### config.mk
export PLATFORM = ihp-sg13g2
export DESIGN_NAME = simon_stream_ctrl
export DESIGN_NICKNAME = d
export VERILOG_FILES = /design/src/rtl/simon_stream_ctrl.sv
export SDC_FILE = /design/constraint.sdc
export NUM_CORES = 1
export LEC_CHECK = 0
export BUFFER_PORTS_ARGS = -buffer_cell sg13g2_buf_2
export CORE_ASPECT_RATIO = 0.75
export CORE_MARGIN = 20
export CORE_UTILIZATION = 35
export DETAILED_ROUTE_END_ITERATION = 10
export GPL_ROUTABILITY_DRIVEN = 0
export PLACE_DENSITY_LB_ADDON = 0.1
export SLEW_MARGIN = 20
export SYNTH_ARGS = -nofsm -noshare
export SYNTH_HDL_FRONTEND = slang
export SYNTH_SLANG_ARGS = --single-unit
### constraint.sdc
create_clock -name clk -period 2.15 [get_ports clk]
set_input_delay 0.1075 -clock clk [delete_from_list [all_inputs] [get_ports clk]]
set_output_delay 0.1075 -clock clk [all_outputs]
set_load 0.01 [all_outputs]
### src/rtl/simon_stream_ctrl.sv
// Stream-side controller for a SIMON block-cipher core: key and block handshakes,
// a single result register with host backpressure, and a per-state watchdog.
module simon_stream_ctrl #(
  parameter int N       = 24,
  parameter int M       = 4,
  parameter int TIMEOUT = 1024
) (
  input  logic           clk,
  input  logic           nR,
  input  logic           key_valid,
  input  logic [M*N-1:0] key_in,
  output logic           key_ready,
  input  logic           in_valid,
  input  logic [2*N-1:0] in_data,
  input  logic           in_enc,
  output logic           in_ready,
  output logic           out_valid,
  output logic [2*N-1:0] out_data,
  input  logic           out_ready,
  output logic           core_newData,
  output logic           core_newKey,
  output logic           core_enc_dec,
  output logic           core_readData,
  output logic [2*N-1:0] core_plain,
  output logic [M*N-1:0] core_key,
  input  logic           core_ldData,
  input  logic           core_ldKey,
  input  logic           core_doneData,
  input  logic           core_doneKey,
  input  logic [2*N-1:0] core_cipher,
  output logic           key_loaded,
  output logic           busy,
  output logic           err_timeout
);

  localparam int WW = $clog2(TIMEOUT + 1);

  typedef enum logic [2:0] {
    IDLE  = 3'd0,
    KREQ  = 3'd1,
    KWAIT = 3'd2,
    DREQ  = 3'd3,
    DWAIT = 3'd4,
    DRESP = 3'd5,
    DREL  = 3'd6,
    ERR   = 3'd7
  } state_t;

  state_t         state_r, state_s;
  logic [WW-1:0]  wd_r, wd_s;
  logic [M*N-1:0] key_r, key_s;
  logic [2*N-1:0] plain_r, plain_s;
  logic [2*N-1:0] out_data_r, out_data_s;
  logic           enc_r, enc_s;
  logic           out_valid_r, out_valid_s;
  logic           key_loaded_r, key_loaded_s;
  logic           err_r, err_s;
  logic           count_s;
  logic           key_ready_r, in_ready_r, busy_r;
  logic           new_key_r, new_data_r, read_data_r;

  // Next-state, datapath capture and watchdog decisions.
  always_comb begin
    state_s      = state_r;
    wd_s         = wd_r;
    key_s        = key_r;
    plain_s      = plain_r;
    enc_s        = enc_r;
    out_data_s   = out_data_r;
    key_loaded_s = key_loaded_r;
    err_s        = err_r;
    count_s      = 1'b0;
    if (out_valid_r && out_ready) begin
      out_valid_s = 1'b0;
    end else begin
      out_valid_s = out_valid_r;
    end
    case (state_r)
      IDLE: begin
        // key_ready_r is low on the first edge after reset, so nothing moves then
        if (key_valid && key_ready_r) begin
          key_s        = key_in;
          key_loaded_s = 1'b0;
          state_s      = KREQ;
        end else if (in_valid && in_ready) begin
          plain_s = in_data;
          enc_s   = in_enc;
          state_s = DREQ;
        end else begin
          state_s = IDLE;
        end
      end
      KREQ: begin
        count_s = 1'b1;
        if (core_ldKey) state_s = KWAIT;
        else            state_s = KREQ;
      end
      KWAIT: begin
        count_s = 1'b1;
        if (core_doneKey) begin
          key_loaded_s = 1'b1;
          state_s      = IDLE;
        end else begin
          state_s = KWAIT;
        end
      end
      DREQ: begin
        count_s = 1'b1;
        if (core_ldData) state_s = DWAIT;
        else             state_s = DREQ;
      end
      DWAIT: begin
        // A full result register holds the core off and pauses the watchdog
        if (out_valid_r) begin
          count_s = 1'b0;
          state_s = DWAIT;
        end else if (core_doneData) begin
          out_data_s  = core_cipher;
          out_valid_s = 1'b1;
          state_s     = DRESP;
        end else begin
          count_s = 1'b1;
          state_s = DWAIT;
        end
      end
      DRESP: begin
        count_s = 1'b1;
        if (!core_doneData) state_s = DREL;
        else                state_s = DRESP;
      end
      DREL: begin
        state_s = IDLE;
      end
      ERR: begin
        key_loaded_s = 1'b0;
        err_s        = 1'b1;
        state_s      = ERR;
      end
      default: begin
        key_loaded_s = 1'b0;
        err_s        = 1'b1;
        state_s      = ERR;
      end
    endcase
    if (state_s != state_r) begin
      wd_s = '0;
    end else if (count_s && (wd_r == WW'(TIMEOUT - 1))) begin
      state_s      = ERR;
      key_loaded_s = 1'b0;
      err_s        = 1'b1;
      wd_s         = '0;
    end else if (count_s) begin
      wd_s = wd_r + WW'(1);
    end else begin
      wd_s = wd_r;
    end
  end

  // State, datapath and registered output flags.
  always_ff @(posedge clk or negedge nR) begin
    if (!nR) begin
      state_r      <= IDLE;
      wd_r         <= '0;
      key_r        <= '0;
      plain_r      <= '0;
      enc_r        <= 1'b0;
      out_data_r   <= '0;
      out_valid_r  <= 1'b0;
      key_loaded_r <= 1'b0;
      err_r        <= 1'b0;
      key_ready_r  <= 1'b0;
      in_ready_r   <= 1'b0;
      busy_r       <= 1'b0;
      new_key_r    <= 1'b0;
      new_data_r   <= 1'b0;
      read_data_r  <= 1'b0;
    end else begin
      state_r      <= state_s;
      wd_r         <= wd_s;
      key_r        <= key_s;
      plain_r      <= plain_s;
      enc_r        <= enc_s;
      out_data_r   <= out_data_s;
      out_valid_r  <= out_valid_s;
      key_loaded_r <= key_loaded_s;
      err_r        <= err_s;
      key_ready_r  <= (state_s == IDLE);
      in_ready_r   <= (state_s == IDLE) && key_loaded_s;
      busy_r       <= (state_s != IDLE);
      new_key_r    <= (state_s == KREQ);
      new_data_r   <= (state_s == DREQ);
      read_data_r  <= (state_s == DRESP);
    end
  end

  assign key_ready     = key_ready_r;
  assign in_ready      = in_ready_r & ~key_valid;
  assign out_valid     = out_valid_r;
  assign out_data      = out_data_r;
  assign core_newData  = new_data_r;
  assign core_newKey   = new_key_r;
  assign core_enc_dec  = enc_r;
  assign core_readData = read_data_r;
  assign core_plain    = plain_r;
  assign core_key      = key_r;
  assign key_loaded    = key_loaded_r;
  assign busy          = busy_r;
  assign err_timeout   = err_r;

endmodule

==> impl_metrics.toml, run 1 <==
[grt]
grt_max_degree = 9
antenna_found_initial = 0
grt_usage_pct = 8.43
grt_overflow = 0
grt_pass1_wl_um = 59400
grt_pass1_vias = 7639

[worst_setup_path]
timing.critical_path.mode_cell = "buf_1"
timing.rr.end = "core_key[42]$_DFFE_PN0P_"
reg2regPathDepth = 6
worst_path_max_delay_cell = "dfrbpq_1"
r2r-start = "state_r[0]$_DFF_PN0_"
worstPathRequired_ns = 2.33
crit_path_max_fanout = 8
end_kind = "flop"
startpoint_type = "flop"
crit_buf_inv = 3
slowest_delay_ns = 0.26
regToRegSetupSlack_ns = 0.50
cp_top_family = "buffers and inverters"
arrival_ns = 1.84
path_class = "reg2reg"
crit_chain = "or3_2 -> or2_1 -> buf_1 -> buf_1 -> buf_1 -> mux2_1"

[cts]
cts_made_buffers = 32
cts_setup_buffers = 0
clk_latency_ns = 0.30
clock-sinks = 216
cts_tree = "done"
htreeDepth = 2
clockBufferDepth = 3
root_buffer = "buf_8"
clk_pin_slew_ns = 0.03

[logic_synthesis]
synthCells = 544
synth-seq-cells = 216
postSynthAreaPerCell_um2 = 28.5
synth.distinct_cells = 34
yosysWarnings = 1
syn_nets = 746
yosysSeqAreaShare_pct = 68.2
syn-cell-area_um2 = 15500

[pwr]
peakVddDrop_v = 0.00490
power.switching_mw = 3.65
p_int_mw = 12.5
combPwrFrac_pct = 26.5
static-leakage-power_nw = 1430
pwr-share-clk_pct = 19.7
swShare_pct = 22.5
seq_power_share_pct = 53.7
powerDensity_nw_per_um2 = 676

[detailed_routing]
vias_per_cell = 5.43
routed_wirelength_um = 42200
vias = 6656
route.detailed.drc = 0
avgRoutedWirePerCell_um = 34.4
first_pass_iters = 4
antenna_left = 0
first_iter_violations = 180

[run_status]
outcome = "complete, no violations"

[cells_and_area]
syn_to_final_growth_pct = 54.6
final_cell_mix = "413 x buf_2, 216 x dfrbpq_1, 194 x mux2_1, 194 x dlygate4sd3_1, 67 x buf_1"
drive_gt1_share_pct = 37.3
final_core_util_pct = 55.6
final_common_cell = "buf_2"
n_antenna_cell = 0
fin_nets = 1428

[timing]
fanout_violations = 0
fin_worst_skew_ns = 0.00945
fin_crit_sh_pct = 76.9
finalSetupViolCount = 0
rsz0062_at_grt = "no"
hold_viol = 0
fin_crit_ns = 1.65
max_slew_margin_pct = 82.8
max_slew.worst_pin.slew_ns = 0.432
drv_slew = 0
fmax_ghz = 0.605
tns_ns = 0

[floorplanning]
die_y_um = 222
tap_cells = 0
chipWidth_um = 283
io_pins = 404
rows = 47
initial_core_util_pct = 35.9
die_area_um2 = 62900
core_area_um2 = 43200

[flow_run]
maxCapViolCount = 0

[min_path]
min_from = "core_doneKey"
hold_path_end = "in_ready_r$_DFF_PN0_"
hold_class = "in2reg"
hold_depth = 5

[place]
dp_hpwl_um = 31900
numPortBuffers = 403
-- registers in the layout, indices dropped and copies added, names as in the netlist --
signal	count
in_ready_r	1
core_newKey	1
wd_r	11
core_newData	1
busy	1
core_plain	48
key_loaded	1
core_readData	1
err_timeout	1
state_r	3
key_ready	1
out_valid	1
core_key	96
out_data	48
core_enc_dec	1
-- power groups by stage --
stage | Sequential, mW | Clock [mW] | Combinational [mW]
floorplan | 8.96 | 0 | 1.73
global placement | 8.75 | 0 | 4.07
detailed placement | 8.73 | 0 | 4.09
CTS | 8.71 | 3.25 | 4.31
global route | 8.87 | 3.38 | 4.62
finish | 8.71 | 3.20 | 4.30
-- final cells by class --
class | instances | area, um2
Timing Repair Buffer | 676 | 7440
Fill cell | 2196 | 19200
Multi-Input combinational cell | 292 | 4520
Sequential cell | 216 | 10600
Inverter | 8 | 45.4
Clock buffer | 33 | 1390
-- layer usage --
| metal | track usage (%) | wire [um] | part of all wire (%) | vias to the layer above |
|---|---|---|---|---|
| Metal5 | 0 | 0 | 0 | - |
| Metal4 | 0.126 | 291 | 0.69 | 0 |
| Metal3 | 14.3 | 19800 | 47 | 34 |
| Metal2 | 20.0 | 22100 | 52 | 3168 |
| Metal1 | - | - | - | 3454 |
-- kinds of logic (layout without fill, tap and decap cells) --
| kind of cell | after synthesis | count (layout) | synth area share, % |
|---|---|---|---|
| compound gates | 16 | 16 | 1.11 |
| buf+inv | 36 | 717 | 2.62 |
| xor+xnor | 9 | 9 | 0.842 |
| flops | 216 | 216 | 68.2 |
| simple gates | 72 | 72 | 4.38 |
| mux | 195 | 195 | 22.8 |
-- cells in the mapped netlist, drive strengths merged --
cell type    n  area (um2)
nor2        16         123
nand2       11        79.8
or2          3        27.2
and2         2        18.1
and4         2        29.0
and3         1        12.7
nand3        2        18.1
xnor2        9         131
a21o         4        50.8
a221oi       2        29.0
nand2b       6        54.4
inv          8        45.4
a22oi        1        10.8
nand4        4        43.5
dfrbpq     216       10600
nor4         2        32.7
nor3        10        98.0
o21ai        6        54.4
nor2b        9        88.9
nand3b       3        38.1
buf         28         361
a21oi        3        27.2
or3          1        14.5
mux2       195        3540
-- worst reg2reg max path, stage by stage, from the launching register on --
cell and delay, ns:
dfrbpq_1 0.26, or3_2 0.17, or2_1 0.25, buf_1 0.24
buf_1 0.20, buf_1 0.23, mux2_1 0.20
-- what timing repair did --
| item | in CTS | in global routing |
|---|---|---|
| endpoints found under the hold margin | 192 | 2 |
| gates resized for setup | 0 | 0 |
| hold buffers | 192 | 2 |
| setup endpoints to repair | 0 | 0 |
-- worst max-delay path by stage --
stage / startpoint / end / slack [ns] / cells after the start
6_report: state_r[0]$_DFF_PN0_ / core_key[42]$_DFFE_PN0P_ / 0.50 / 6
5_1_grt: state_r[0]$_DFF_PN0_ / core_key[33]$_DFFE_PN0P_ / 0.34 / 6
4_1_cts: state_r[0]$_DFF_PN0_ / core_key[44]$_DFFE_PN0P_ / 0.46 / 6
3_5_place_dp: state_r[0]$_DFF_PN0_ / core_key[42]$_DFFE_PN0P_ / 0.45 / 6
3_3_place_gp: state_r[0]$_DFF_PN0_ / core_key[47]$_DFFE_PN0P_ / 0.49 / 6
2_1_floorplan: state_r[1]$_DFF_PN0_ / core_plain[37]$_DFFE_PN0P_ / 0.97 / 7
-- per-stage QoR --
| stage | hold slack, ns | instances | worst slack [ns] | area [um2] | total power, mW |
|---|---|---|---|---|---|
| 6_report | 0.152 | 1225 | 0.497 | 24000 | 16.2 |
| 5_1_grt | 0.145 | 1225 | 0.338 | 24000 | 16.9 |
| 4_1_cts | 0.000996 | 1223 | 0.457 | 23900 | 16.3 |
| 3_5_place_dp | 0.277 | 998 | 0.454 | 19400 | 12.8 |
| 3_3_place_gp | 0.278 | 998 | 0.489 | 19400 | 12.8 |
| 2_1_floorplan | 0.205 | 544 | 0.965 | 15500 | 10.7 |
Note: power is estimated with default switching activity, not from simulation.
==> inputs of run 2 (changes only) <==
- ABC_AREA: not set -> 1
- clock period: 2.15 -> 1.5 ns (I/O delays scaled with it)
==> run 2 against run 1 <==
Compared with the run above:
- cell area about the same
- sequential share of layout area about the same
- first-iteration DRC count increased by 29%
- sequential power increased by 42%
- worst hold slack got worse by 0.083 ns
- critical path depth increased by 2
- non-clock buffer count increased by 7
- via count increased by 1.0%
- fmax increased by 19%
- synthesized cell count increased by 0.92%
- global-route usage increased by 0.13 points
- power increased by 43%
- largest cell class unchanged
- highest routed layer unchanged
==> impl_metrics.toml, run 2 <==
[run_status]
outcome = "complete, no violations"

[cts]
clockBufferDepth = 3
root_buffer = "buf_8"
cts_tree = "done"
htreeDepth = 2
cts_made_buffers = 32
clk_latency_ns = 0.30
clock-sinks = 216
cts_setup_buffers = 0
clk_pin_slew_ns = 0.03

[floorplanning]
io_pins = 404
die_area_um2 = 62200
chipWidth_um = 281
core_area_um2 = 42800
rows = 47
initial_core_util_pct = 35.7
die_y_um = 221
tap_cells = 0

[pwr]
combPwrFrac_pct = 26.6
pwr-share-clk_pct = 19.8
power.switching_mw = 5.18
swShare_pct = 22.4
powerDensity_nw_per_um2 = 964
seq_power_share_pct = 53.6
peakVddDrop_v = 0.0124
p_total_mw = 23.1
static-leakage-power_nw = 1430
p_int_mw = 17.9

[logic_synthesis]
postSynthAreaPerCell_um2 = 27.9
synthTopCellsByCount = "216 x dfrbpq_1, 193 x mux2_1, 18 x buf_1, 18 x nand2_1, 18 x nor2_1"
synthFlopType = "dfrbpq_1"
synth_top_area_cell = "dfrbpq_1"
syn_nets = 751
syn-cell-area_um2 = 15300
yosysSeqAreaShare_pct = 69.1
synth_most_common_cell = "dfrbpq_1"
synth_area_leaders = "dfrbpq_1 69%, mux2_1 23%, buf_1 0.85%, nand2_1 0.85%, nor2_1 0.85%"
synth.distinct_cells = 25
yosysWarnings = 1
synth-seq-cells = 216
synthCells = 549
yosysTopAreaCellShare_pct = 69.1

[detailed_routing]
wl_metal2_um = 22900
routed_wirelength_um = 41600
antenna_left = 0
wl_metal3_um = 18400
vias = 6725
routed.top_layer = "Metal4"
metal4WireLength_um = 311
first_iter_violations = 232
route.detailed.drc = 0
first_pass_iters = 4
avgRoutedWirePerCell_um = 33.5
vias_per_cell = 5.43

[timing]
fin_crit_sh_pct = 92.4
fin_crit_ns = 1.39
rsz0062_at_grt = "no"
tns_ns = 0
fmax_ghz = 0.721
max_slew.worst_pin.slew_ns = 0.253
hold_viol = 0
max_slew_margin_pct = 89.9
fin_worst_skew_ns = 0.00563
finalSetupViolCount = 0
fanout_violations = 0
drv_slew = 0
whs_ns = 0.0690

[grt]
grt_pass1_wl_um = 60000
grt_pass1_vias = 7600
grt_usage_pct = 8.55
grt_max_degree = 9
antenna_found_initial = 0
grt_overflow = 0

[cells_and_area]
final_common_cell = "buf_2"
n_antenna_cell = 0
largest_reg_flops = 96
fillers = 2104
drive_gt1_share_pct = 37.3
final_cell_mix = "411 x buf_2, 215 x dfrbpq_1, 194 x dlygate4sd3_1, 193 x mux2_1, 75 x buf_1"
design_area_um2 = 24000
fin_nets = 1442
syn_to_final_growth_pct = 56.6

[worst_setup_path]
path_class = "reg2reg"
worstPathRequired_ns = 1.66
startpoint_type = "flop"
end_kind = "flop"
crit_path_max_fanout = 7
arrival_ns = 1.54

[min_path]
hold_class = "in2reg"

[flow_run]
maxCapViolCount = 0

[place]
numPortBuffers = 403
dp_hpwl_um = 31100
place_area_um2 = 19400
## run 2: cell types whose count changed in the layout (fill, tap and decap cells not counted), sizes merged, moves of 7 or more
cell	delta
nand3	+9
nand2	+10
a21oi	+7
inv	+11
buf	+7
xnor2	-8
## run 2: final cells by class
type	count	area, um2	area share [%]
sequential	216	10600	44.2
multi-input combinational	288	4370	18.2
inverter	19	109	0.454
clock buffer	33	1390	5.79
timing repair buffer	683	7520	31.4
## run 2: cells by family (layout without fill, tap and decap cells)
family          count (synthesis)  after routing  synth area share (%)
xor+xnor                        1              1                0.0949
mux                           193            193                  22.9
buf+inv                        45            735                  2.26
compound gates                 14             14                 0.901
flops                         216            216                  69.1
simple gates                   80             80                  4.71
## run 2: power groups by stage
stage	Sequential, mW	Clock (mW)	Combinational (mW)
floorplan	12.8	0	2.40
global placement	12.5	0	5.85
detailed placement	12.4	0	5.85
CTS	12.4	4.64	6.17
global route	12.6	4.86	6.62
finish	12.4	4.57	6.15
## run 2: timing repair
item,4_1_cts,5_1_grt
gates resized for setup,0,1
hold endpoints to repair,194,0
endpoints found under the setup margin,0,13
hold buffers,194,0
## run 2: final timing paths
path,start,end,slack (ns),cells past startpoint
setup / recovery,state_r[0]$_DFF_PN0_,wd_r[7]$_DFFE_PN0P_,0.11,8
hold / removal,core_doneKey,key_loaded$_DFF_PN0_,0.07,4
setup reg to reg,state_r[0]$_DFF_PN0_,wd_r[7]$_DFFE_PN0P_,0.11,8
hold reg to reg,wd_r[10]$_DFFE_PN0P_,wd_r[10]$_DFFE_PN0P_,0.29,2
max in group asynchronous,nR,core_key[36]$_DFFE_PN0P_,0.65,5
min in group asynchronous,nR,core_plain[14]$_DFFE_PN0P_,0.16,2
## run 2: per-stage QoR
step                      util (%)  instances  setup slack, ns
final                         56.0       1239            0.113
after global routing          56.0       1239          0.00317
after CTS                     56.0       1239            0.108
after detailed placement      45.3       1012            0.127
after global placement        45.3       1011            0.160
after floorplan                  -        549            0.397
## run 2: metal layers
layer	GRT usage (%)	vias up
Metal1	-	3468
Metal2	21.4	3215
Metal3	13.7	42
Metal4	0.113	0
Metal5	0	-
## run 2: critical path, cell delays in order, from the launching register on
cell and delay (ns):
dfrbpq_1 0.23, buf_1 0.12, nor3_2 0.13, nand2_1 0.11, nand2_1 0.07, buf_1 0.13, buf_1 0.16, nand3_1 0.13
a221oi_1 0.15
==> inputs of run 3 (changes only) <==
- CORE_ASPECT_RATIO: 0.75 -> 0.6
- CTS_CLUSTER_SIZE: not set -> 5
==> run 3 against run 2 <==
Compared with the run above:
- power increased by 11%
- critical path depth unchanged
- sequential cell count unchanged
- core utilization increased by 2.5 points
- clock skew increased by 0.0068 ns
- setup slack got worse by 0.0028 ns
- global-route usage increased by 0.12 points
- sequential power about the same
- wire length increased by 1.9%
- sequential share of layout area decreased by 1.9 points
- fmax decreased by 0.20%
- critical path type unchanged
- critical endpoint unchanged
- largest cell class unchanged
- largest power group unchanged
==> impl_metrics.toml, run 3 (synthesized netlist as in run 2, its figures left out) <==
[cts]
clock-sinks = 216
root_buffer = "buf_8"
clk_pin_slew_ns = 0.02
cts_tree = "done"
clockBufferDepth = 3
clk_latency_ns = 0.32
cts_made_buffers = 53
htreeDepth = 3

[worst_setup_path]
worst_path_max_delay_cell = "dfrbpq_1"
path_class = "reg2reg"
end_kind = "flop"
crit_buf_inv = 3
arrival_ns = 1.56
crit_chain = "inv_2 -> nor3_2 -> nand2_1 -> nand2_1 -> buf_1 -> buf_1 -> nand3_1 -> a221oi_1"
crit_path_max_fanout = 7
startpoint_type = "flop"
cp_top_family = "simple AND/OR/NAND/NOR gates"
slowest_delay_ns = 0.25
worstPathRequired_ns = 1.67

[timing]
whs_ns = 0.0445
max_slew_margin_pct = 89.8
drv_slew = 0
fin_crit_ns = 1.39
fin_crit_sh_pct = 92.6
max_slew.worst_pin.slew_ns = 0.257
fmax_ghz = 0.720
fanout_violations = 0
finalSetupViolCount = 0
hold_viol = 0
fin_worst_skew_ns = 0.0125

[detailed_routing]
vias = 6845
first_iter_violations = 160
avgRoutedWirePerCell_um = 33.3
route.detailed.drc = 0
antenna_left = 0
first_pass_iters = 4
routed_wirelength_um = 42300
vias_per_cell = 5.39

[floorplanning]
core_area_um2 = 42800
die_area_um2 = 62600
rows = 42
io_pins = 404
initial_core_util_pct = 35.7
die_y_um = 202
tap_cells = 0
chipWidth_um = 310

[grt]
grt_pass1_wl_um = 61600
antenna_found_initial = 0
grt_max_degree = 9
grt_pass1_vias = 7805
grt_overflow = 0
grt_usage_pct = 8.68

[run_status]
outcome = "complete, no violations"

[cells_and_area]
design_area_um2 = 25100
final_common_cell = "buf_2"
largest_reg_flops = 96
fillers = 2048
syn_to_final_growth_pct = 63.7
fin_nets = 1469
n_antenna_cell = 0
final_cell_mix = "417 x buf_2, 215 x dfrbpq_1, 195 x dlygate4sd3_1, 193 x mux2_1, 73 x buf_1"
drive_gt1_share_pct = 38.9

[pwr]
peakVddDrop_v = 0.0106
static-leakage-power_nw = 1390
powerDensity_nw_per_um2 = 1030

[min_path]
hold_class = "in2reg"

[place]
numPortBuffers = 403
place_area_um2 = 19400
dp_hpwl_um = 31200

[flow_run]
maxCapViolCount = 0
==> run 3: changes by cell type in the layout (fill, tap and decap cells not counted) <==
| cell | delta |
|---|---|
| buf_1 | -2 |
| buf_2 | +6 |
| dlygate4sd3_1 | +1 |
| inv_1 | +1 |
| buf_8 | +6 |
| nand2_2 | +1 |
| buf_16 | +19 |
| buf_4 | +1 |
| nand2_1 | -1 |
==> run 3: routing by layer <==
| metal | GRT usage (%) | share of wire [%] | wire length (um) | vias up |
|---|---|---|---|---|
| Metal5 | 0 | 0 | 0 | - |
| Metal1 | - | - | - | 3519 |
| Metal4 | 0.0544 | 0.98 | 415 | 0 |
| Metal3 | 14.3 | 45 | 18900 | 44 |
| Metal2 | 21.0 | 54 | 23000 | 3282 |
==> run 3: where the power goes <==
| group | internal [mW] | switching [mW] |
|---|---|---|
| clock network | 5.10 | 2.08 |
| registers | 11.5 | 0.911 |
| logic | 3.51 | 2.65 |
| total | 20.1 | 5.65 |
==> run 3: stage by stage <==
stage	setup TNS, ns	setup slack, ns	cells	util (%)	total power [mW]
after CTS	0	0.0451	1269	58.4	25.9
after detailed placement	0	0.0658	1015	45.4	18.3
after floorplan	0	0.397	549	-	15.2
after global routing	-0.00323	-0.00323	1271	58.5	26.8
final	0	0.111	1271	58.5	25.8
after global placement	0	0.147	1014	45.3	18.3
==> run 3: repair_timing <==
item                                   CTS  global route
hold buffers                           195             0
setup buffers                            0             2
endpoints found under the hold margin  196             0
resized for setup                        0             2
setup endpoints to repair                0            13
==> run 3: final cells by class <==
type	instances	area, um2	area share [%]
clock inverter	1	5.44	0.0217
sequential	216	10600	42.2
timing repair buffer	689	7560	30.2
multi-input combinational	288	4380	17.5
clock buffer	58	2410	9.63
inverter	19	109	0.435
==> run 3: path summary, 6_finish.rpt <==
path                                       from                        to  slack, ns  cells past startpoint
max                        state_r[2]$_DFF_PN0_       wd_r[7]$_DFFE_PN0P_       0.11                      8
min                                core_doneKey      key_loaded$_DFF_PN0_       0.04                      4
max reg2reg                state_r[2]$_DFF_PN0_       wd_r[7]$_DFFE_PN0P_       0.11                      8
min reg2reg                 wd_r[8]$_DFFE_PN0P_       wd_r[8]$_DFFE_PN0P_       0.29                      2
max in group asynchronous                    nR       out_valid$_DFF_PN0_       0.47                      6
min in group asynchronous                    nR  core_key[73]$_DFFE_PN0P_       0.38                      2
==> run 3: worst reg2reg max path: stages, from the launching register on <==
cell and delay (ns):
dfrbpq_1 0.25, inv_2 0.09, nor3_2 0.11, nand2_1 0.14, nand2_1 0.07, buf_1 0.14
buf_1 0.18, nand3_1 0.13, a221oi_1 0.14
